This run uses the ASAP7 PDK with modified .lib files. The gates' delay, capacitance and power values were changed, so the results differ from those of the original ASAP7. The other PDK files (.lef, .gds, wire RC) are unchanged.

[config.mk]
export PLATFORM = asap7
export DESIGN_NAME = dmem_ctrl_flat
export DESIGN_NICKNAME = d
export VERILOG_FILES = /design/src/rtl/dmem_ctrl_if.sv /design/src/rtl/dmem_ctrl.sv /design/src/flat_wrapper.sv
export SDC_FILE = /design/constraint.sdc
export NUM_CORES = 1
export LEC_CHECK = 0
export ABC_AREA = 1
export BUFFER_PORTS_ARGS = -buffer_cell BUFx3_ASAP7_75t_R
export CORE_MARGIN = 2
export CORE_UTILIZATION = 40
export CORNER = TC
export CTS_CLUSTER_SIZE = 25
export DETAILED_ROUTE_END_ITERATION = 12
export GPL_TIMING_DRIVEN = 0
export PLACE_DENSITY = 0.77
export SETUP_SLACK_MARGIN = 10.0
export SYNTH_ARGS = -nofsm -noshare
export SYNTH_HDL_FRONTEND = slang
export SYNTH_SLANG_ARGS = --single-unit
export TC_NLDM_LIB_FILES = /design/modified/asap7sc7p5t_AO_RVT_TT_nldm_211120.lib /design/modified/asap7sc7p5t_INVBUF_RVT_TT_nldm_220122.lib /design/modified/asap7sc7p5t_OA_RVT_TT_nldm_211120.lib /design/modified/asap7sc7p5t_SIMPLE_RVT_TT_nldm_211120.lib /design/modified/asap7sc7p5t_SEQ_RVT_TT_nldm_220123.lib
[constraint.sdc]
# times in ps, capacitances in fF
create_clock -name CLK -period 550 [get_ports CLK]
set_clock_uncertainty 20 [all_clocks]
set_input_delay 27.5 -clock CLK [delete_from_list [all_inputs] [get_ports CLK]]
set_output_delay 27.5 -clock CLK [all_outputs]
set_load 10 [all_outputs]
[src/rtl/dmem_ctrl_if.sv]
// Core-side data-port bundle between the core (master) and dmem_ctrl (slave).
interface dmem_ctrl_if;
    logic        READ;
    logic        WRITE;
    logic [2:0]  FUNCT3;
    logic [31:0] DIR_DMEM;
    logic [31:0] DATA_WRITE_DMEM;
    logic [31:0] DATA_READ_DMEM;
    logic        STALL;
    logic        ERR;

    modport master (
        output READ, WRITE, FUNCT3, DIR_DMEM, DATA_WRITE_DMEM,
        input  DATA_READ_DMEM, STALL, ERR
    );

    modport slave (
        input  READ, WRITE, FUNCT3, DIR_DMEM, DATA_WRITE_DMEM,
        output DATA_READ_DMEM, STALL, ERR
    );
endinterface

[src/rtl/dmem_ctrl.sv]
// dmem_ctrl: steers core loads/stores to on-chip RAM or the IO window, with lane steering and load extension.
// Optional feature macro: DMEM_MISALIGN_EN (misaligned accesses trap instead of being force-aligned).
module dmem_ctrl #(
    parameter int          ADDR_W  = 10,
    parameter logic [31:0] IO_BASE = 32'h0001_0000,
    parameter int          TIMEOUT = 16
) (
    input  logic              CLK,
    input  logic              RSTa,
    dmem_ctrl_if.slave        core,
    output logic [ADDR_W-1:0] RAM_ADDR,
    output logic [31:0]       RAM_WDATA,
    output logic [3:0]        RAM_BE,
    output logic              RAM_WE,
    output logic              RAM_RE,
    input  logic [31:0]       RAM_RDATA,
    output logic              IO_REQ,
    output logic              IO_WE,
    output logic [7:0]        IO_ADDR,
    output logic [31:0]       IO_WDATA,
    output logic [3:0]        IO_BE,
    input  logic [31:0]       IO_RDATA,
    input  logic              IO_ACK
);

    localparam int               CNT_W    = $clog2(TIMEOUT) + 1;
    localparam logic [CNT_W-1:0] CNT_LAST = CNT_W'(TIMEOUT - 1);

    typedef enum logic [1:0] {
        IDLE    = 2'b00,
        RAM_RD  = 2'b01,
        IO_WAIT = 2'b10,
        DONE    = 2'b11
    } state_t;

    state_t            state_q, state_d;
    logic [CNT_W-1:0]  cnt_q, cnt_d;
    logic [31:0]       data_q, data_d;
    logic [2:0]        f3_q;
    logic [31:0]       addr_q;
    logic [31:0]       wdata_q;
    logic              we_q;

    logic [2:0]        f3_s;
    logic [31:0]       addr_s;
    logic [31:0]       wd_s;
    logic [3:0]        be_s;
    logic [31:0]       wrep_s;
    logic              req_s;
    logic              io_hit_s;
    logic              misalign_s;
    logic              stall_s;
    logic              err_s;
    logic              unused_s;

    function automatic logic [3:0] be_f(input logic [2:0] f3, input logic [1:0] a);
        logic [3:0] be;
        case (f3[1:0])
            2'b00:   be = 4'b0001 << a;
            2'b01:   be = 4'b0011 << {a[1], 1'b0};
            default: be = 4'b1111;
        endcase
        return be;
    endfunction

    function automatic logic [31:0] wdata_f(input logic [2:0] f3, input logic [31:0] d);
        logic [31:0] w;
        case (f3[1:0])
            2'b00:   w = {4{d[7:0]}};
            2'b01:   w = {2{d[15:0]}};
            default: w = d;
        endcase
        return w;
    endfunction

    // Lane pick ignores a[0] for halves, so force-alignment falls out naturally.
    function automatic logic [31:0] load_f(input logic [2:0] f3, input logic [1:0] a,
                                           input logic [31:0] raw);
        logic [7:0]  b;
        logic [15:0] h;
        logic [31:0] r;
        b = raw[{a, 3'b000} +: 8];
        h = raw[{a[1], 4'b0000} +: 16];
        case (f3)
            3'b000:  r = {{24{b[7]}}, b};
            3'b001:  r = {{16{h[15]}}, h};
            3'b100:  r = {24'h00_0000, b};
            3'b101:  r = {16'h0000, h};
            default: r = raw;
        endcase
        return r;
    endfunction

`ifdef DMEM_MISALIGN_EN
    function automatic logic misalign_f(input logic [2:0] f3, input logic [1:0] a);
        logic m;
        case (f3[1:0])
            2'b00:   m = 1'b0;
            2'b01:   m = a[0];
            default: m = (a != 2'b00);
        endcase
        return m;
    endfunction

    assign misalign_s = misalign_f(core.FUNCT3, core.DIR_DMEM[1:0]);
`else
    assign misalign_s = 1'b0;
`endif

    // Request fields come live from the core in IDLE and from the held copy afterwards.
    assign f3_s     = (state_q == IDLE) ? core.FUNCT3          : f3_q;
    assign addr_s   = (state_q == IDLE) ? core.DIR_DMEM        : addr_q;
    assign wd_s     = (state_q == IDLE) ? core.DATA_WRITE_DMEM : wdata_q;
    assign be_s     = be_f(f3_s, addr_s[1:0]);
    assign wrep_s   = wdata_f(f3_s, wd_s);
    assign req_s    = core.READ | core.WRITE;
    assign io_hit_s = (core.DIR_DMEM[31:16] == IO_BASE[31:16]);
    assign unused_s = ^addr_s;

    assign RAM_ADDR  = addr_s[ADDR_W+1:2];
    assign RAM_WDATA = wrep_s;
    assign RAM_BE    = be_s;
    assign IO_ADDR   = addr_s[7:0];
    assign IO_WDATA  = wrep_s;
    assign IO_BE     = be_s;

    assign core.DATA_READ_DMEM = data_q;
    assign core.STALL          = stall_s;
    assign core.ERR            = err_s;

    // Next-state, strobe and result logic; RSTa gates IDLE strobes so a reset drops them at once.
    always_comb begin
        state_d = state_q;
        cnt_d   = cnt_q;
        data_d  = data_q;
        RAM_WE  = 1'b0;
        RAM_RE  = 1'b0;
        IO_REQ  = 1'b0;
        IO_WE   = 1'b0;
        stall_s = 1'b0;
        err_s   = 1'b0;
        case (state_q)
            IDLE: begin
                if (RSTa && req_s) begin
                    if (misalign_s) begin
                        err_s = 1'b1;
                        if (!core.WRITE) begin
                            data_d = 32'h0000_0000;
                        end else begin
                            data_d = data_q;
                        end
                    end else if (io_hit_s) begin
                        IO_REQ  = 1'b1;
                        IO_WE   = core.WRITE;
                        stall_s = 1'b1;
                        cnt_d   = {CNT_W{1'b0}};
                        state_d = IO_WAIT;
                    end else if (core.WRITE) begin
                        RAM_WE  = 1'b1;
                    end else begin
                        RAM_RE  = 1'b1;
                        stall_s = 1'b1;
                        state_d = RAM_RD;
                    end
                end else begin
                    state_d = IDLE;
                end
            end
            RAM_RD: begin
                data_d  = load_f(f3_q, addr_q[1:0], RAM_RDATA);
                stall_s = 1'b1;
                state_d = DONE;
            end
            IO_WAIT: begin
                IO_REQ  = 1'b1;
                IO_WE   = we_q;
                stall_s = 1'b1;
                if (IO_ACK) begin
                    if (!we_q) begin
                        data_d = load_f(f3_q, addr_q[1:0], IO_RDATA);
                    end else begin
                        data_d = data_q;
                    end
                    state_d = DONE;
                end else if (cnt_q == CNT_LAST) begin
                    err_s   = 1'b1;
                    data_d  = 32'h0000_0000;
                    state_d = DONE;
                end else begin
                    cnt_d = cnt_q + CNT_W'(1);
                end
            end
            DONE: begin
                state_d = IDLE;
            end
            default: begin
                state_d = IDLE;
            end
        endcase
    end

    // State, timeout counter, load result and the request copy held while stalled.
    always_ff @(posedge CLK or negedge RSTa) begin
        if (!RSTa) begin
            state_q <= IDLE;
            cnt_q   <= {CNT_W{1'b0}};
            data_q  <= 32'h0000_0000;
            f3_q    <= 3'b000;
            addr_q  <= 32'h0000_0000;
            wdata_q <= 32'h0000_0000;
            we_q    <= 1'b0;
        end else begin
            state_q <= state_d;
            cnt_q   <= cnt_d;
            data_q  <= data_d;
            if (state_q == IDLE) begin
                f3_q    <= core.FUNCT3;
                addr_q  <= core.DIR_DMEM;
                wdata_q <= core.DATA_WRITE_DMEM;
                we_q    <= core.WRITE;
            end else begin
                f3_q    <= f3_q;
                addr_q  <= addr_q;
                wdata_q <= wdata_q;
                we_q    <= we_q;
            end
        end
    end

endmodule
[src/flat_wrapper.sv]
// flat-port wrapper written by rule: the top's interface ports become plain ports
module dmem_ctrl_flat 
#(
    parameter int          ADDR_W  = 10,
    parameter logic [31:0] IO_BASE = 32'h0001_0000,
    parameter int          TIMEOUT = 16
)
  (CLK, RSTa, RAM_ADDR, RAM_WDATA, RAM_BE, RAM_WE, RAM_RE, RAM_RDATA, IO_REQ, IO_WE, IO_ADDR, IO_WDATA, IO_BE, IO_RDATA, IO_ACK, core_READ, core_WRITE, core_FUNCT3, core_DIR_DMEM, core_DATA_WRITE_DMEM, core_DATA_READ_DMEM, core_STALL, core_ERR);
  dmem_ctrl_if core_i ();
  input  logic CLK;
  input  logic RSTa;
  output logic [ADDR_W-1:0] RAM_ADDR;
  output logic [31:0] RAM_WDATA;
  output logic [3:0] RAM_BE;
  output logic RAM_WE;
  output logic RAM_RE;
  input  logic [31:0] RAM_RDATA;
  output logic IO_REQ;
  output logic IO_WE;
  output logic [7:0] IO_ADDR;
  output logic [31:0] IO_WDATA;
  output logic [3:0] IO_BE;
  input  logic [31:0] IO_RDATA;
  input  logic IO_ACK;
  input wire logic [$bits(core_i.READ)-1:0] core_READ;
  input wire logic [$bits(core_i.WRITE)-1:0] core_WRITE;
  input wire logic [$bits(core_i.FUNCT3)-1:0] core_FUNCT3;
  input wire logic [$bits(core_i.DIR_DMEM)-1:0] core_DIR_DMEM;
  input wire logic [$bits(core_i.DATA_WRITE_DMEM)-1:0] core_DATA_WRITE_DMEM;
  output wire logic [$bits(core_i.DATA_READ_DMEM)-1:0] core_DATA_READ_DMEM;
  output wire logic [$bits(core_i.STALL)-1:0] core_STALL;
  output wire logic [$bits(core_i.ERR)-1:0] core_ERR;
  assign core_i.READ = core_READ;
  assign core_i.WRITE = core_WRITE;
  assign core_i.FUNCT3 = core_FUNCT3;
  assign core_i.DIR_DMEM = core_DIR_DMEM;
  assign core_i.DATA_WRITE_DMEM = core_DATA_WRITE_DMEM;
  assign core_DATA_READ_DMEM = core_i.DATA_READ_DMEM;
  assign core_STALL = core_i.STALL;
  assign core_ERR = core_i.ERR;
  dmem_ctrl #(.ADDR_W(ADDR_W), .IO_BASE(IO_BASE), .TIMEOUT(TIMEOUT)) u_core (.CLK(CLK), .RSTa(RSTa), .core(core_i), .RAM_ADDR(RAM_ADDR), .RAM_WDATA(RAM_WDATA), .RAM_BE(RAM_BE), .RAM_WE(RAM_WE), .RAM_RE(RAM_RE), .RAM_RDATA(RAM_RDATA), .IO_REQ(IO_REQ), .IO_WE(IO_WE), .IO_ADDR(IO_ADDR), .IO_WDATA(IO_WDATA), .IO_BE(IO_BE), .IO_RDATA(IO_RDATA), .IO_ACK(IO_ACK));
endmodule
[asap7_excerpts/config.mk]
# From asap7/config.mk (excerpt)
# The design's config.mk overrides what is set with ?=.
export DONT_USE_CELLS          = *x1p*_ASAP7* *xp*_ASAP7*
export DONT_USE_CELLS          += SDF* ICG*
export MIN_ROUTING_LAYER       ?= M2
export MIN_CLK_ROUTING_LAYER   ?= M4
export MAX_ROUTING_LAYER       ?= M7
[asap7_excerpts/tech.lef]
# From asap7/lef/asap7_tech_1x_201209.lef (excerpt)
LAYER M2
  TYPE ROUTING ;
  DIRECTION HORIZONTAL ;
  WIDTH 0.018 ;
  PITCH 0.045 0.036 ;
END M2
LAYER M3
  TYPE ROUTING ;
  DIRECTION VERTICAL ;
  PITCH 0.036 ;
  WIDTH 0.018 ;
END M3
LAYER M4
  TYPE ROUTING ;
  DIRECTION HORIZONTAL ;
  PITCH 0.048 ;
  WIDTH 0.024 ;
END M4
LAYER M5
  TYPE ROUTING ;
  DIRECTION VERTICAL ;
  PITCH 0.048 ;
  WIDTH 0.024 ;
END M5
LAYER M6
  TYPE ROUTING ;
  DIRECTION HORIZONTAL ;
  PITCH 0.064 ;
  WIDTH 0.032 ;
END M6
LAYER M7
  TYPE ROUTING ;
  DIRECTION VERTICAL ;
  PITCH 0.064 ;
  WIDTH 0.032 ;
  TYPE ROUTING ;
  DIRECTION VERTICAL ;
END M7
# From asap7/lef/asap7sc7p5t_28_R_1x_220121a.lef (excerpt)
SITE asap7sc7p5t
  CLASS CORE ;
  SIZE 0.054 BY 0.270 ;
END asap7sc7p5t
[asap7_excerpts/setRC.tcl]
# From asap7/setRC.tcl (excerpt)
# kohm/um and fF/um, for estimates until the routed wires are extracted.
set_layer_rc -layer M2 -resistance 4.62311E-02 -capacitance 1.84542E-01
set_layer_rc -layer M3 -resistance 3.63251E-02 -capacitance 1.53955E-01
set_layer_rc -layer M4 -resistance 2.03083E-02 -capacitance 1.89434E-01
set_layer_rc -layer M5 -resistance 1.93005E-02 -capacitance 1.71593E-01
set_layer_rc -layer M6 -resistance 1.18619E-02 -capacitance 1.76146E-01
set_layer_rc -layer M7 -resistance 1.25311E-02 -capacitance 1.47030E-01
set_wire_rc -signal -resistance 3.23151E-02 -capacitance 1.73323E-01
set_wire_rc -clock -resistance 5.13971E-02 -capacitance 1.44549E-01
[asap7_excerpts/modified/cells.lib]
/* modified .lib: these are not the original PDK's values */
/* An excerpt, not the whole library; the values are the modified ones that the flow read. Cells:
   for some kinds of gate, the type with the most total area after synthesis (run 1). It also covers
   part of the worst setup path after synthesis (run 1). Delay tables are given for some arcs of
   that path, cut to the rows and columns near its slews and loads. Further tables are examples,
   with their first few index points only. Units and nominal conditions, the same in each file, are
   given once. Other cells, attributes and tables are omitted. */
/* /design/modified/asap7sc7p5t_AO_RVT_TT_nldm_211120.lib (modified) */
library (asap7sc7p5t_AO_RVT_TT_nldm_211120) {
  delay_model : table_lookup;
  capacitive_load_unit (1,ff);
  leakage_power_unit : "1pW";
  time_unit : "1ps";
  voltage_unit : "1V";
  input_threshold_pct_fall : 50;
  input_threshold_pct_rise : 50;
  nom_voltage : 0.7;
  output_threshold_pct_fall : 50;
  output_threshold_pct_rise : 50;
  slew_lower_threshold_pct_fall : 10;
  slew_lower_threshold_pct_rise : 10;
  slew_upper_threshold_pct_fall : 90;
  slew_upper_threshold_pct_rise : 90;
  lu_table_template (delay_template_7x7_x1) {
    variable_1 : input_net_transition;
    variable_2 : total_output_net_capacitance;
  }
  power_lut_template (power_template_7x7_x1) {
    variable_1 : input_transition_time;
    variable_2 : total_output_net_capacitance;
  }
  cell (AO21x1_ASAP7_75t_R) {
    area : 0.08748;
    leakage_power () {
      value : 103.133;
    }
    pin (Y) {
      direction : output;
      function : "(A1 * A2) + (B)";
      timing () {
        related_pin : "A2";
        timing_sense : positive_unate;
        timing_type : combinational;
        cell_rise (delay_template_7x7_x1) {
          index_1 ("20, 40");
          index_2 ("5.76, 11.52");
          values ( \
            "49.1867, 75.8435", \
            "54.2529, 80.9266" \
          );
        }
      }
      internal_power () {
        related_pin : "B";
        when : "(!A1 * !A2)";
        rise_power (power_template_7x7_x1) {
          index_1 ("5, 10");
          index_2 ("0.72, 1.44, 2.88");
          values ( \
            "0.0747933, 0.0777932, 0.0802493", \
            "0.0717149, 0.0745454, 0.0770917" \
          );
        }
      }
    }
    pin (A1) {
      direction : input;
      capacitance : 0.43926;
      rise_capacitance : 0.43926;
      fall_capacitance : 0.432508;
    }
    pin (A2) {
      direction : input;
      capacitance : 0.450316;
      rise_capacitance : 0.450316;
      fall_capacitance : 0.449992;
    }
    pin (B) {
      direction : input;
      capacitance : 0.450882;
      rise_capacitance : 0.445963;
      fall_capacitance : 0.450882;
    }
  }
}
/* /design/modified/asap7sc7p5t_INVBUF_RVT_TT_nldm_220122.lib (modified) */
library (asap7sc7p5t_INVBUF_RVT_TT_nldm_211120) {
  lu_table_template (delay_template_7x7_x1) {
    variable_1 : input_net_transition;
    variable_2 : total_output_net_capacitance;
  }
  cell (BUFx2_ASAP7_75t_R) {
    area : 0.0729;
    leakage_power () {
      value : 92.7697;
    }
    pin (Y) {
      direction : output;
      function : "A";
      timing () {
        related_pin : "A";
        timing_sense : positive_unate;
        timing_type : combinational;
        cell_fall (delay_template_7x7_x1) {
          index_1 ("10, 20");
          index_2 ("5.76, 11.52, 23.04, 46.08");
          values ( \
            "40.1682, 53.8152, 80.4212, 133.282", \
            "45.1419, 58.9326, 85.5255, 138.486" \
          );
        }
      }
    }
    pin (A) {
      direction : input;
      capacitance : 0.411395;
      rise_capacitance : 0.411395;
      fall_capacitance : 0.411357;
    }
  }
  cell (INVx1_ASAP7_75t_R) {
    area : 0.04374;
    leakage_power () {
      value : 35.2996;
    }
    pin (Y) {
      direction : output;
      function : "!A";
      timing () {
        related_pin : "A";
        timing_sense : negative_unate;
        timing_type : combinational;
        cell_rise (delay_template_7x7_x1) {
          index_1 ("40, 80, 160");
          index_2 ("1.44, 2.88");
          values ( \
            "27.1152, 36.9893", \
            "36.8415, 50.7503", \
            "50.1792, 69.5099" \
          );
        }
      }
    }
    pin (A) {
      direction : input;
      capacitance : 0.68812;
      rise_capacitance : 0.68812;
      fall_capacitance : 0.687808;
    }
  }
}
/* /design/modified/asap7sc7p5t_OA_RVT_TT_nldm_211120.lib (modified) */
library (asap7sc7p5t_OA_RVT_TT_nldm_211120) {
  lu_table_template (delay_template_7x7_x1) {
    variable_1 : input_net_transition;
    variable_2 : total_output_net_capacitance;
  }
  cell (OAI21x1_ASAP7_75t_R) {
    area : 0.11664;
    leakage_power () {
      value : 117.671;
    }
    pin (Y) {
      direction : output;
      function : "(!A1 * !A2) + (!B)";
      timing () {
        related_pin : "A1";
        timing_sense : negative_unate;
        timing_type : combinational;
        cell_rise (delay_template_7x7_x1) {
          index_1 ("5, 10");
          index_2 ("0.72, 1.44");
          values ( \
            "10.5382, 13.445", \
            "12.0856, 15.0215" \
          );
        }
      }
    }
    pin (A1) {
      direction : input;
      capacitance : 1.0679;
      rise_capacitance : 1.0679;
      fall_capacitance : 1.05317;
    }
    pin (A2) {
      direction : input;
      capacitance : 0.914397;
      rise_capacitance : 0.914397;
      fall_capacitance : 0.914325;
    }
    pin (B) {
      direction : input;
      capacitance : 1.20066;
      rise_capacitance : 1.19861;
      fall_capacitance : 1.20066;
    }
  }
}
/* /design/modified/asap7sc7p5t_SIMPLE_RVT_TT_nldm_211120.lib (modified) */
library (asap7sc7p5t_SIMPLE_RVT_TT_nldm_211120) {
  lu_table_template (delay_template_7x7_x1) {
    variable_1 : input_net_transition;
    variable_2 : total_output_net_capacitance;
  }
  power_lut_template (power_template_7x7_x1) {
    variable_1 : input_transition_time;
    variable_2 : total_output_net_capacitance;
  }
  cell (AND2x2_ASAP7_75t_R) {
    area : 0.08748;
    leakage_power () {
      value : 142.297;
    }
    pin (Y) {
      direction : output;
      function : "(A * B)";
    }
    pin (A) {
      direction : input;
      capacitance : 0.367328;
      rise_capacitance : 0.367328;
      fall_capacitance : 0.357278;
    }
    pin (B) {
      direction : input;
      capacitance : 0.400005;
      rise_capacitance : 0.399779;
      fall_capacitance : 0.400005;
    }
  }
  cell (AND2x4_ASAP7_75t_R) {
    area : 0.1458;
    pin (Y) {
      direction : output;
      function : "(A * B)";
      timing () {
        related_pin : "B";
        timing_sense : positive_unate;
        timing_type : combinational;
        cell_rise (delay_template_7x7_x1) {
          index_1 ("40, 80");
          index_2 ("2.88, 5.76");
          values ( \
            "30.2517, 34.1684", \
            "37.2092, 41.1647" \
          );
        }
      }
    }
    pin (A) {
      direction : input;
      capacitance : 0.777343;
      rise_capacitance : 0.777343;
      fall_capacitance : 0.760106;
    }
    pin (B) {
      direction : input;
      capacitance : 0.749677;
      rise_capacitance : 0.748942;
      fall_capacitance : 0.749677;
    }
  }
  cell (NAND2x1_ASAP7_75t_R) {
    area : 0.08748;
    leakage_power () {
      value : 59.3031;
    }
    pin (Y) {
      direction : output;
      function : "(!A) + (!B)";
      timing () {
        related_pin : "A";
        timing_sense : negative_unate;
        timing_type : combinational;
        cell_rise (delay_template_7x7_x1) {
          index_1 ("5, 10, 20");
          index_2 ("0.72, 1.44, 2.88");
          values ( \
            "15.4619, 19.8785, 28.493", \
            "18.0178, 22.5795, 31.1651", \
            "23.4685, 27.9442, 36.6363" \
          );
        }
      }
    }
    pin (A) {
      direction : input;
      capacitance : 0.881263;
      rise_capacitance : 0.881263;
      fall_capacitance : 0.849034;
    }
    pin (B) {
      direction : input;
      capacitance : 0.881395;
      rise_capacitance : 0.88007;
      fall_capacitance : 0.881395;
    }
  }
  cell (NOR2x1_ASAP7_75t_R) {
    area : 0.08748;
    leakage_power () {
      value : 36.9283;
    }
    pin (Y) {
      direction : output;
      function : "(!A * !B)";
      timing () {
        related_pin : "B";
        timing_sense : negative_unate;
        timing_type : combinational;
        cell_fall (delay_template_7x7_x1) {
          index_1 ("20, 40, 80");
          index_2 ("0.72, 1.44, 2.88");
          values ( \
            "13.4344, 17.0592, 22.847", \
            "17.57, 22.5106, 30.1349", \
            "23.2167, 29.8546, 40.3701" \
          );
        }
      }
      internal_power () {
        related_pin : "B";
        rise_power (power_template_7x7_x1) {
          index_1 ("5, 10");
          index_2 ("0.72, 1.44, 2.88");
          values ( \
            "0.193869, 0.197668, 0.200399", \
            "0.187722, 0.193569, 0.195191" \
          );
        }
      }
    }
    pin (A) {
      direction : input;
      capacitance : 1.09148;
      rise_capacitance : 1.05048;
      fall_capacitance : 1.09148;
    }
    pin (B) {
      direction : input;
      capacitance : 1.10873;
      rise_capacitance : 1.10873;
      fall_capacitance : 1.10603;
    }
  }
  cell (OR3x1_ASAP7_75t_R) {
    area : 0.08748;
    leakage_power () {
      value : 63.2234;
    }
    pin (Y) {
      direction : output;
      function : "(A) + (B) + (C)";
      timing () {
        related_pin : "A";
        timing_sense : positive_unate;
        timing_type : combinational;
        cell_rise (delay_template_7x7_x1) {
          index_1 ("5, 10, 20");
          index_2 ("0.72, 1.44, 2.88");
          values ( \
            "22.751, 27.9841, 37.929", \
            "25.6165, 30.8397, 40.8003", \
            "30.5327, 35.7686, 45.7401" \
          );
        }
      }
    }
    pin (A) {
      direction : input;
      capacitance : 0.544188;
      rise_capacitance : 0.544188;
      fall_capacitance : 0.542259;
    }
    pin (B) {
      direction : input;
      capacitance : 0.508817;
      rise_capacitance : 0.498404;
      fall_capacitance : 0.508817;
    }
    pin (C) {
      direction : input;
      capacitance : 0.50908;
      rise_capacitance : 0.497695;
      fall_capacitance : 0.50908;
    }
  }
  cell (TIEHIx1_ASAP7_75t_R) {
    area : 0.04374;
    leakage_power () {
      value : 0.403343;
    }
    pin (H) {
      direction : output;
      function : "1";
    }
  }
  cell (XOR2x2_ASAP7_75t_R) {
    area : 0.16038;
    leakage_power () {
      value : 160.328;
    }
    pin (Y) {
      direction : output;
      function : "(A * !B) + (!A * B)";
      timing () {
        related_pin : "A";
        timing_sense : positive_unate;
        timing_type : combinational;
        when : "!B";
        cell_rise (delay_template_7x7_x1) {
          index_1 ("5, 10, 20");
          index_2 ("1.44, 2.88");
          values ( \
            "36.7317, 42.9613", \
            "38.6553, 44.8806", \
            "42.222, 48.4182" \
          );
        }
      }
    }
    pin (A) {
      direction : input;
      capacitance : 0.985296;
      rise_capacitance : 0.897887;
      fall_capacitance : 0.985296;
    }
    pin (B) {
      direction : input;
      capacitance : 1.04007;
      rise_capacitance : 1.04007;
      fall_capacitance : 1.03184;
    }
  }
}
/* /design/modified/asap7sc7p5t_SEQ_RVT_TT_nldm_220123.lib (modified) */
library (asap7sc7p5t_SEQ_RVT_TT_nldm_220123) {
  lu_table_template (delay_template_7x7) {
    variable_1 : input_net_transition;
    variable_2 : total_output_net_capacitance;
  }
  power_lut_template (passive_power_template_7x1) {
    variable_1 : input_transition_time;
  }
  cell (DFFASRHQNx1_ASAP7_75t_R) {
    area : 0.37908;
    leakage_power () {
      value : 251.043;
    }
    pin (QN) {
      direction : output;
      function : "IQN";
      timing () {
        related_pin : "CLK";
        timing_sense : non_unate;
        timing_type : rising_edge;
        cell_rise (delay_template_7x7) {
          index_1 ("5, 10");
          index_2 ("2.88, 5.76");
          values ( \
            "109.853, 133.694", \
            "112.774, 136.617" \
          );
        }
      }
    }
    pin (CLK) {
      direction : input;
      capacitance : 0.416609;
      rise_capacitance : 0.416609;
      fall_capacitance : 0.414986;
      internal_power () {
        when : "(!D * !RESETN * !SETN * !QN)";
        rise_power (passive_power_template_7x1) {
          index_1 ("5, 10, 20");
          values ( \
            "0.296386, 0.29316, 0.287743" \
          );
        }
      }
    }
    pin (D) {
      direction : input;
      capacitance : 0.505511;
      rise_capacitance : 0.505511;
      fall_capacitance : 0.50288;
    }
    pin (RESETN) {
      direction : input;
      capacitance : 0.665811;
      rise_capacitance : 0.665811;
      fall_capacitance : 0.663592;
    }
    pin (SETN) {
      direction : input;
      capacitance : 0.971505;
      rise_capacitance : 0.969516;
      fall_capacitance : 0.971505;
    }
    ff (IQN,IQNN) {
      clear : "!SETN";
      clocked_on : "CLK";
      next_state : "!D";
      preset : "!RESETN";
    }
  }
}
Results with the modified .lib:
# Cells and area after synthesis (run 1), for the excerpt's cell types
[synth_cells_by_type] cell_type="DFFASRHQNx1" count=87 total_area_um2=32.980
[synth_cells_by_type] cell_type="NOR2x1" count=118 total_area_um2=10.323
[synth_cells_by_type] cell_type="AO21x1" count=105 total_area_um2=9.185
[synth_cells_by_type] cell_type="BUFx2" count=113 total_area_um2=8.238
[synth_cells_by_type] cell_type="OAI21x1" count=53 total_area_um2=6.182
[synth_cells_by_type] cell_type="AND2x2" count=64 total_area_um2=5.599
[synth_cells_by_type] cell_type="INVx1" count=81 total_area_um2=3.543
[synth_cells_by_type] cell_type="NAND2x1" count=28 total_area_um2=2.449
[synth_cells_by_type] cell_type="XOR2x2" count=1 total_area_um2=0.160
[synth_cells_by_type] cell_type="AND2x4" count=1 total_area_um2=0.146
[synth_cells_by_type] cell_type="OR3x1" count=1 total_area_um2=0.087
[synth_cells_by_type] cell_type="TIEHIx1" count=1 total_area_um2=0.044
[synth_cells_by_type] cell_type="types not in the excerpt (18)" count=187 total_area_um2=21.578
[synth_cells_by_type] cell_type="all cells" count=840 total_area_um2=100.515

# Worst setup path after synthesis (run 1), arc by arc
# OpenSTA, ideal clock, no wires.
[synth_launch] path_kind="register to output" launch_clock_arrival_ps=0.0
[synth_path_arcs] cell_type="DFFASRHQNx1" arc="CLK to QN" edges="rise to rise" input_transition_ps=0.0 fanout=5 load_cap_fF=3.78 arc_delay_ps=114.4 out_arrival_ps=114.4
[synth_path_arcs] cell_type="AND2x4" arc="B to Y" edges="rise to rise" input_transition_ps=79.1 fanout=1 load_cap_fF=1.80 arc_delay_ps=35.6 out_arrival_ps=150.0
[synth_path_arcs] cell_type="BUFx12f" arc="A to Y" edges="rise to rise" input_transition_ps=12.3 fanout=9 load_cap_fF=7.97 arc_delay_ps=26.4 out_arrival_ps=176.3
[synth_path_arcs] cell_type="BUFx2" arc="A to Y" edges="rise to rise" input_transition_ps=15.8 fanout=10 load_cap_fF=7.10 arc_delay_ps=46.3 out_arrival_ps=222.7
[synth_path_arcs] cell_type="NOR2x1" arc="B to Y" edges="rise to fall" input_transition_ps=48.9 fanout=1 load_cap_fF=0.45 arc_delay_ps=16.8 out_arrival_ps=239.5
[synth_path_arcs] cell_type="AO21x1" arc="B to Y" edges="fall to fall" input_transition_ps=20.8 fanout=1 load_cap_fF=0.41 arc_delay_ps=27.5 out_arrival_ps=267.0
[synth_path_arcs] cell_type="BUFx2" arc="A to Y" edges="fall to fall" input_transition_ps=10.4 fanout=5 load_cap_fF=12.69 arc_delay_ps=56.7 out_arrival_ps=323.7
[synth_path_arcs] cell_type="INVx1" arc="A to Y" edges="fall to rise" input_transition_ps=65.3 fanout=2 load_cap_fF=1.52 arc_delay_ps=34.0 out_arrival_ps=357.7
[synth_path_arcs] cell_type="AO21x1" arc="A2 to Y" edges="rise to rise" input_transition_ps=39.2 fanout=2 load_cap_fF=10.41 arc_delay_ps=75.6 out_arrival_ps=433.3
[synth_path_arcs] cell_type="BUFx2" arc="A to Y" edges="rise to rise" input_transition_ps=110.0 fanout=1 load_cap_fF=10.00 arc_delay_ps=80.3 out_arrival_ps=513.6
[synth_path_end] t_arrival_ps=513.6 required_time_ps=502.5 setup_slack_ps=-11.1

Results with the modified .lib:
==> impl_summary.md, run 1 <==
Run status
The run finished, with violations left. The final reports fail on negative setup slack.

Timing
For the pin with the worst max-slew slack, the measured transition is 143 ps. In the post-route analysis, the smallest setup slack over all paths is -12.2 ps. Measured against its own limit, the worst slew margin works out to 55.3%. Setup repair after global routing could not meet its margin everywhere. The number of max-slew violations in the final report was 0. The post-route fraction of the period consumed by the critical path is 102%. The fmax is 1780 MHz.

The final count of hold timing violations is 0. The number of setup violations in the final report is 14. The routed design could run at a clock period as short as 562 ps. Final hold analysis gives a worst-case slack of 3.48 ps.

Logic synthesis
The share of synthesized area in the top cell type comes to 32.8%. After technology mapping, the gate count stands at 840. The synthesized design contains 87 register bits.

In this run the cell area of the synthesized design comes to 101 µm². The proportion of synthesized chip area in sequential cells is 32.8%. After synthesis, the most frequently instantiated cells are NOR2x1 (118), BUFx2 (113), AO21x1 (105). Synthesis instantiated 30 different standard cells from the library. The dominant synthesized flop cell is DFFASRHQNx1. After synthesis, the share of flip-flops with an asynchronous set or reset is 100%. By area the synthesized netlist is led by DFFASRHQNx1 (33%), NOR2x1 (10%), AO21x1 (9.1%). The average cell area after synthesis is 0.120 µm². The warning count from the yosys run is 1. The most common cell in the synthesized netlist is NOR2x1. DFFASRHQNx1 takes more of the synthesized area than any other cell.

Drt
The vias after detailed routing is 11166. The number of design rule violations left after detail routing is 0. The number of vias per cell after detailed routing is 6.63. In this run the remaining antenna-violating nets after routing total 0. Summed over all layers, the routed wires come to 4.15 mm. The number of DRC markers in iteration 0 is 192. The first detailed-routing pass ran for 4 iterations. After detailed routing, the average wire length per cell comes to 2.47 µm.

Placed design
Port buffering added 258 buffers. In this run the cell area measured after placement is 131 µm². Once detailed placement completed, the half-perimeter wirelength came to 2.66 mm. The pre-CTS worst setup slack is -6.65 ps.

Routability-driven placement finished with a final weighted congestion of 0.609.

Run
The tool flagged a number of max-cap violations equal to 0.

Worst setup path
In this run the worst path has a maximum fanout of 10. The critical path is of the reg2out type. In this run the worst setup path begins at u_core.state_q[0]. The critical path data arrival time is 515 ps. Data on the critical path is required at its endpoint by 502 ps. STA classifies the critical path startpoint as a flop. Measured in cells, the most critical reg-to-reg path has a length of 12.

The worst setup path endpoint is RAM_WDATA[26]. The worst register-to-register path ends at u_core.core.DATA_READ_DMEM[1]. The worst setup path is captured at an output pin. The startpoint identified for the worst register-to-register timing path is u_core.f3_q[0]. The setup slack on the worst flop-to-flop path is 20 ps.

CTS
The H-tree depth reported by CTS is 3. The TritonCTS clock tree is done. After clock tree synthesis, the clock-pin slew on the worst setup and hold paths is 41 ps. The maximum root-to-sink buffer count is 2. Counting the buffers created by CTS gives 9. The number of sinks on the clock net is 87. The latest clock arrival within the worst-skew pair is 96 ps.

CTS placed an instance of BUFx4 at the clock tree root.

Layout
The area overhead of the layout relative to synthesis is 66.2%. The finished cells cover 167 µm². Fill cells in the final layout number 1072.

The number of antenna diodes in the final layout is 0. The layout cell share with drive strength beyond 1 is 57.3%. The net count of the finished layout is 1699.

Die
The core region is 247 µm². From bottom edge to top edge, the die measures 19.9 µm. The die covers 394 µm². The floorplan row count is 58. The die is 19.9 µm wide.

Once the floorplan was initialized, standard cells occupied 40.7% of the core. 264 I/O pins were placed.

Global route
The first global-routing pass estimated 5.51 mm of wire. For this run the aggregate overflow at the end of global routing stands at 0. The via count of the first global-routing pass is 9825. Across every metal layer, demand over resource in global routing totals 11.2%.

Entering global routing, the biggest net connects 37 pins.

Hold path
The tightest min-delay check is of the in2reg type.
-- cell usage in the layout (no fill, tap or decap), drive strengths merged --
cell type  instances
OR3                1
NAND3              2
OA21              30
NAND2             28
BUF              770
OAI21             53
NOR2             120
NOR3               2
TIEHI             87
XOR2               1
AND3              19
AO22              16
AOI211             6
INV               89
AOI21             74
AND2              66
AOI22             11
DFFASRHQN         87
AND4               1
AO21             105
-- how the worst min path moves through the flow --
| stage | from | end | cells past startpoint |
|---|---|---|---|
| finish | IO_RDATA[26] | u_core.core.DATA_READ_DMEM[26] | 7 |
| global route | core_FUNCT3[1] | u_core.f3_q[1] | 5 |
| CTS | RAM_RDATA[5] | u_core.core.DATA_READ_DMEM[5] | 4 |
| detailed placement | RSTa | u_core.core.DATA_READ_DMEM[10] | 1 |
| global placement | core_FUNCT3[2] | u_core.f3_q[2] | 2 |
| floorplan | RSTa | u_core.addr_q[0] | 0 |
-- worst max-delay path, stage by stage, from the launching register on --
cell and delay (ps):
DFFASRHQNx1 120, AND2x4 38, BUFx12f 34, BUFx12f 34, NOR2x1 16, AO21x1 32, BUFx2 32, AOI22x1 20
OAI21x1 20, BUFx3 34, BUFx12f 30
-- per-stage QoR --
| step | TNS [ps] | std cells | utilization (%) |
|---|---|---|---|
| 2_1_floorplan | 0 | 926 | - |
| 3_3_place_gp | -14.7 | 1300 | 52.9 |
| 3_5_place_dp | -15.9 | 1302 | 53.1 |
| 4_1_cts | -7.87 | 1601 | 63.6 |
| 5_1_grt | -635 | 1684 | 67.7 |
| 6_report | -76.6 | 1684 | 67.7 |
-- flip-flops by register name, indices dropped and copies added, names as in the netlist --
signal	count
u_core.state_q	2
u_core.wdata_q	32
u_core.core.DATA_READ_DMEM	32
u_core.we_q	1
u_core.cnt_q	5
u_core.addr_q	12
u_core.f3_q	3
-- cells by family after synthesis --
family | Yosys count | share of synthesized area, %
other | 1 | 0.0435
AOI/OAI and AO/OA | 295 | 31.7
xor gates and xnor gates | 1 | 0.160
buffers and inverters | 218 | 14.1
DFF | 87 | 32.8
and+or+nand+nor | 238 | 21.2
-- what timing repair did --
action,4_1_cts,5_1_grt
gates resized for setup,85,98
pin swaps,4,14
hold endpoints to repair,173,34
hold buffers,270,79
setup buffers,14,7
setup endpoints to repair,92,79
cloned,0,1
-- per-layer routing --
layer | track usage, % | vias up | share of wire [%] | wire length [µm]
M1 | - | 4018 | - | -
M2 | 22.5 | 5814 | 29 | 1190
M3 | 22.0 | 1158 | 48 | 2010
M4 | 6.74 | 172 | 19 | 775
M5 | 3.62 | 4 | 4.3 | 178
M6 | 0 | 0 | 0 | 0
M7 | 0 | - | 0 | 0
-- final cells by class --
cell class,count,area (µm²),area share [%]
Timing Repair Buffer,630,55.4,33.1
Multi-Input combinational cell,535,54.0,32.3
Sequential cell,87,33.0,19.7
Buffer,128,11.6,6.96
Inverter,85,3.92,2.35
Tie cell,87,3.81,2.28
Tap cell,116,3.38,2.02
Clock buffer,12,1.66,0.995
Clock inverter,4,0.350,0.209
Power of run 1 is not shown: default switching activity piles up to over one toggle a cycle in this logic, so the estimate is an artifact.
==> run 2: changes to the inputs <==
--- a/config.mk
+++ b/config.mk
@@ -8,12 +8,12 @@
 export ABC_AREA = 1
 export BUFFER_PORTS_ARGS = -buffer_cell BUFx3_ASAP7_75t_R
 export CORE_MARGIN = 2
-export CORE_UTILIZATION = 40
+export CORE_UTILIZATION = 53
 export CORNER = TC
 export CTS_CLUSTER_SIZE = 25
 export DETAILED_ROUTE_END_ITERATION = 12
 export GPL_TIMING_DRIVEN = 0
-export PLACE_DENSITY = 0.77
+export PLACE_DENSITY = 0.94
 export SETUP_SLACK_MARGIN = 10.0
 export SYNTH_ARGS = -nofsm -noshare
 export SYNTH_HDL_FRONTEND = slang
Results with the modified .lib:
==> run 2 against run 1 <==
Setup slack worse by 29 ps. Critical path type unchanged. Routed wire length up 25%. Flip-flop and latch count unchanged. Sequential share of layout area up 0.22 points. The run ends with negative hold slack, negative setup slack unresolved. First-iteration DRC count rose by 53%.
==> impl_summary.md, run 2 (synthesized netlist as in run 1, its figures left out) <==
CTS
The TritonCTS clock tree is done. The CTS buffer count is 9. The maximum root-to-sink buffer count is 2.

Clock-pin slew was measured on the worst setup and hold paths at 44 ps. The tree is rooted in a BUFx4. In this run the number of H-tree levels came out at 3. For this design, the sink count on the clock tree is 87.

The later pin in the worst-skew pair is clocked with a latency of 99 ps.

Die
The floorplan row count is 50. Measured along the x axis, the die boundary spans 17.8 µm. The core region is 185 µm². The I/O pin total is 264. The floorplan step defined a die boundary enclosing 316 µm².

The initial core utilization is 54.3%. The height of the chip is 17.8 µm.

Timing
The final count of hold timing violations is 3. After layout, the worst path uses 108% of the clock period. The fmax is 1690 MHz. The worst slew margin relative to its limit is 45.6%. At the pin with the least slew margin, the transition time is 174 ps.

Setup violations remaining at the end of the flow were counted as 48. The worst setup slack after layout is -41.7 ps. Counting I/O delays and the setup requirement, the final critical path takes 592 ps. The worst hold-check slack is -1.53 ps. The number of max-slew violations in the final report is 0.

Setup repair after global routing could not meet its margin everywhere.

Worst setup path
The critical path data arrival time is 544 ps. The kind of end point of the critical path is an output pin. The class of the most critical setup path is reg2out. The biggest fanout along the worst timing path is 6.

The setup slack on the worst flop-to-flop path is -3 ps. Data on the critical path is required at its endpoint by 502 ps. The launching element type of the critical path is a flop.

Layout
The library cell used most frequently in the layout, excluding fill and tap cells, is BUFx2. The area overhead of the layout relative to synthesis is 64.4%. The number of standard cells in the layout, taps in and fillers out is 1654. In the layout the commonest cells are BUFx2 (409), BUFx3 (263), NOR2x1 (115), AO21x1 (97). The count of inserted antenna diode cells is 0. The layout cell share with drive strength beyond 1 is 57.0%. The post-route cell area is 165 µm². The number of nets at the end of the flow is 1685.

Placed design
The congestion estimate from routability-driven global placement came to 0.621. Including well taps, the total number of placed cells is 1286. The pre-CTS worst setup slack is 1.26 ps. The area of placed instances is 131 µm². The post-detailed-placement half-perimeter wirelength is 2.55 mm.

The total of buffers placed on input and output ports is 258.

Drt
The detailed-route wire length per cell is 3.14 µm. The first routing iteration left 293 violations. The routed design has 5.20 mm of wire. The count of nets left with antenna violations after detail routing is 0. Summing over every cut layer, the via total after detailed routing is 12561. The number of vias per cell after detailed routing is 7.59. The number of detailed-route iterations in the first pass is 4. The number of design rule violations left after detail routing is 0.

Global route
The first global-routing pass estimated 6.15 mm of wire. After global routing the overflow that remains totals 0. The via count of the first global-routing pass is 10468. For this run, the total global-route usage over all layers was measured as 15.4%. Entering global routing, the biggest net connects 36 pins.

Run status
The run finished, with violations left. The checks that failed: negative hold slack, negative setup slack.

Run
The tool flagged a number of max-cap violations equal to 0.

Hold path
The worst hold-check path type is in2reg.
[run 2: final timing paths]
check	startpoint	endpoint	cells past startpoint
max	u_core.state_q[1]	RAM_WDATA[13]	9
min	core_DIR_DMEM[10]	u_core.addr_q[10]	5
max reg2reg	u_core.state_q[0]	u_core.core.DATA_READ_DMEM[18]	10
min reg2reg	u_core.core.DATA_READ_DMEM[11]	u_core.core.DATA_READ_DMEM[11]	2
max in group asynchronous	RSTa	u_core.core.DATA_READ_DMEM[20]	6
min in group asynchronous	RSTa	u_core.core.DATA_READ_DMEM[13]	5
[run 2: per-stage QoR]
stage / utilization (%) / TNS (ps)
floorplan: - / 0
global placement: 70.2 / 0
detailed placement: 70.6 / 0
CTS: 83.8 / 0
global route: 89.2 / -966
finish: 89.2 / -623
[run 2: final cells by class]
cell class	instances	area, µm²
clock buffers	11	1.36
fillers	446	19.9
flip-flops and latches	87	33.0
multi-input cells	535	54.0
tie cells	87	3.81
clock inverters	5	0.408
plain buffers	127	11.7
well taps	100	2.92
inverters	85	3.95
repair buffers	617	54.1
[run 2: per-layer routing]
| layer | global-route usage (%) | wire, µm | up-vias |
|---|---|---|---|
| M3 | 31.7 | 2500 | 1947 |
| M6 | 0 | 2 | 0 |
| M7 | 0 | 0 | - |
| M4 | 8.68 | 1090 | 387 |
| M5 | 6.23 | 412 | 4 |
| M2 | 28.8 | 1200 | 6233 |
| M1 | - | - | 3990 |
[run 2: timing repair]
| action | in CTS | in global routing |
|---|---|---|
| hold buffers | 264 | 67 |
| pin swaps | 2 | 14 |
| setup buffers | 13 | 9 |
| gates cloned | 2 | 3 |
| gates resized for setup | 72 | 103 |
| setup endpoints to repair | 88 | 87 |
| endpoints found under the hold margin | 173 | 29 |
[run 2: worst max-delay path, cell delays in order (launching register included)]
cell,delay [ps]
DFFASRHQNx1,129
AND2x4,41
BUFx4,50
NOR2x1,17
AO21x1,33
BUFx2,37
AO22x1,38
BUFx2,33
BUFx2,30
BUFx6f,33
Power of run 2 is left out for the same reason.
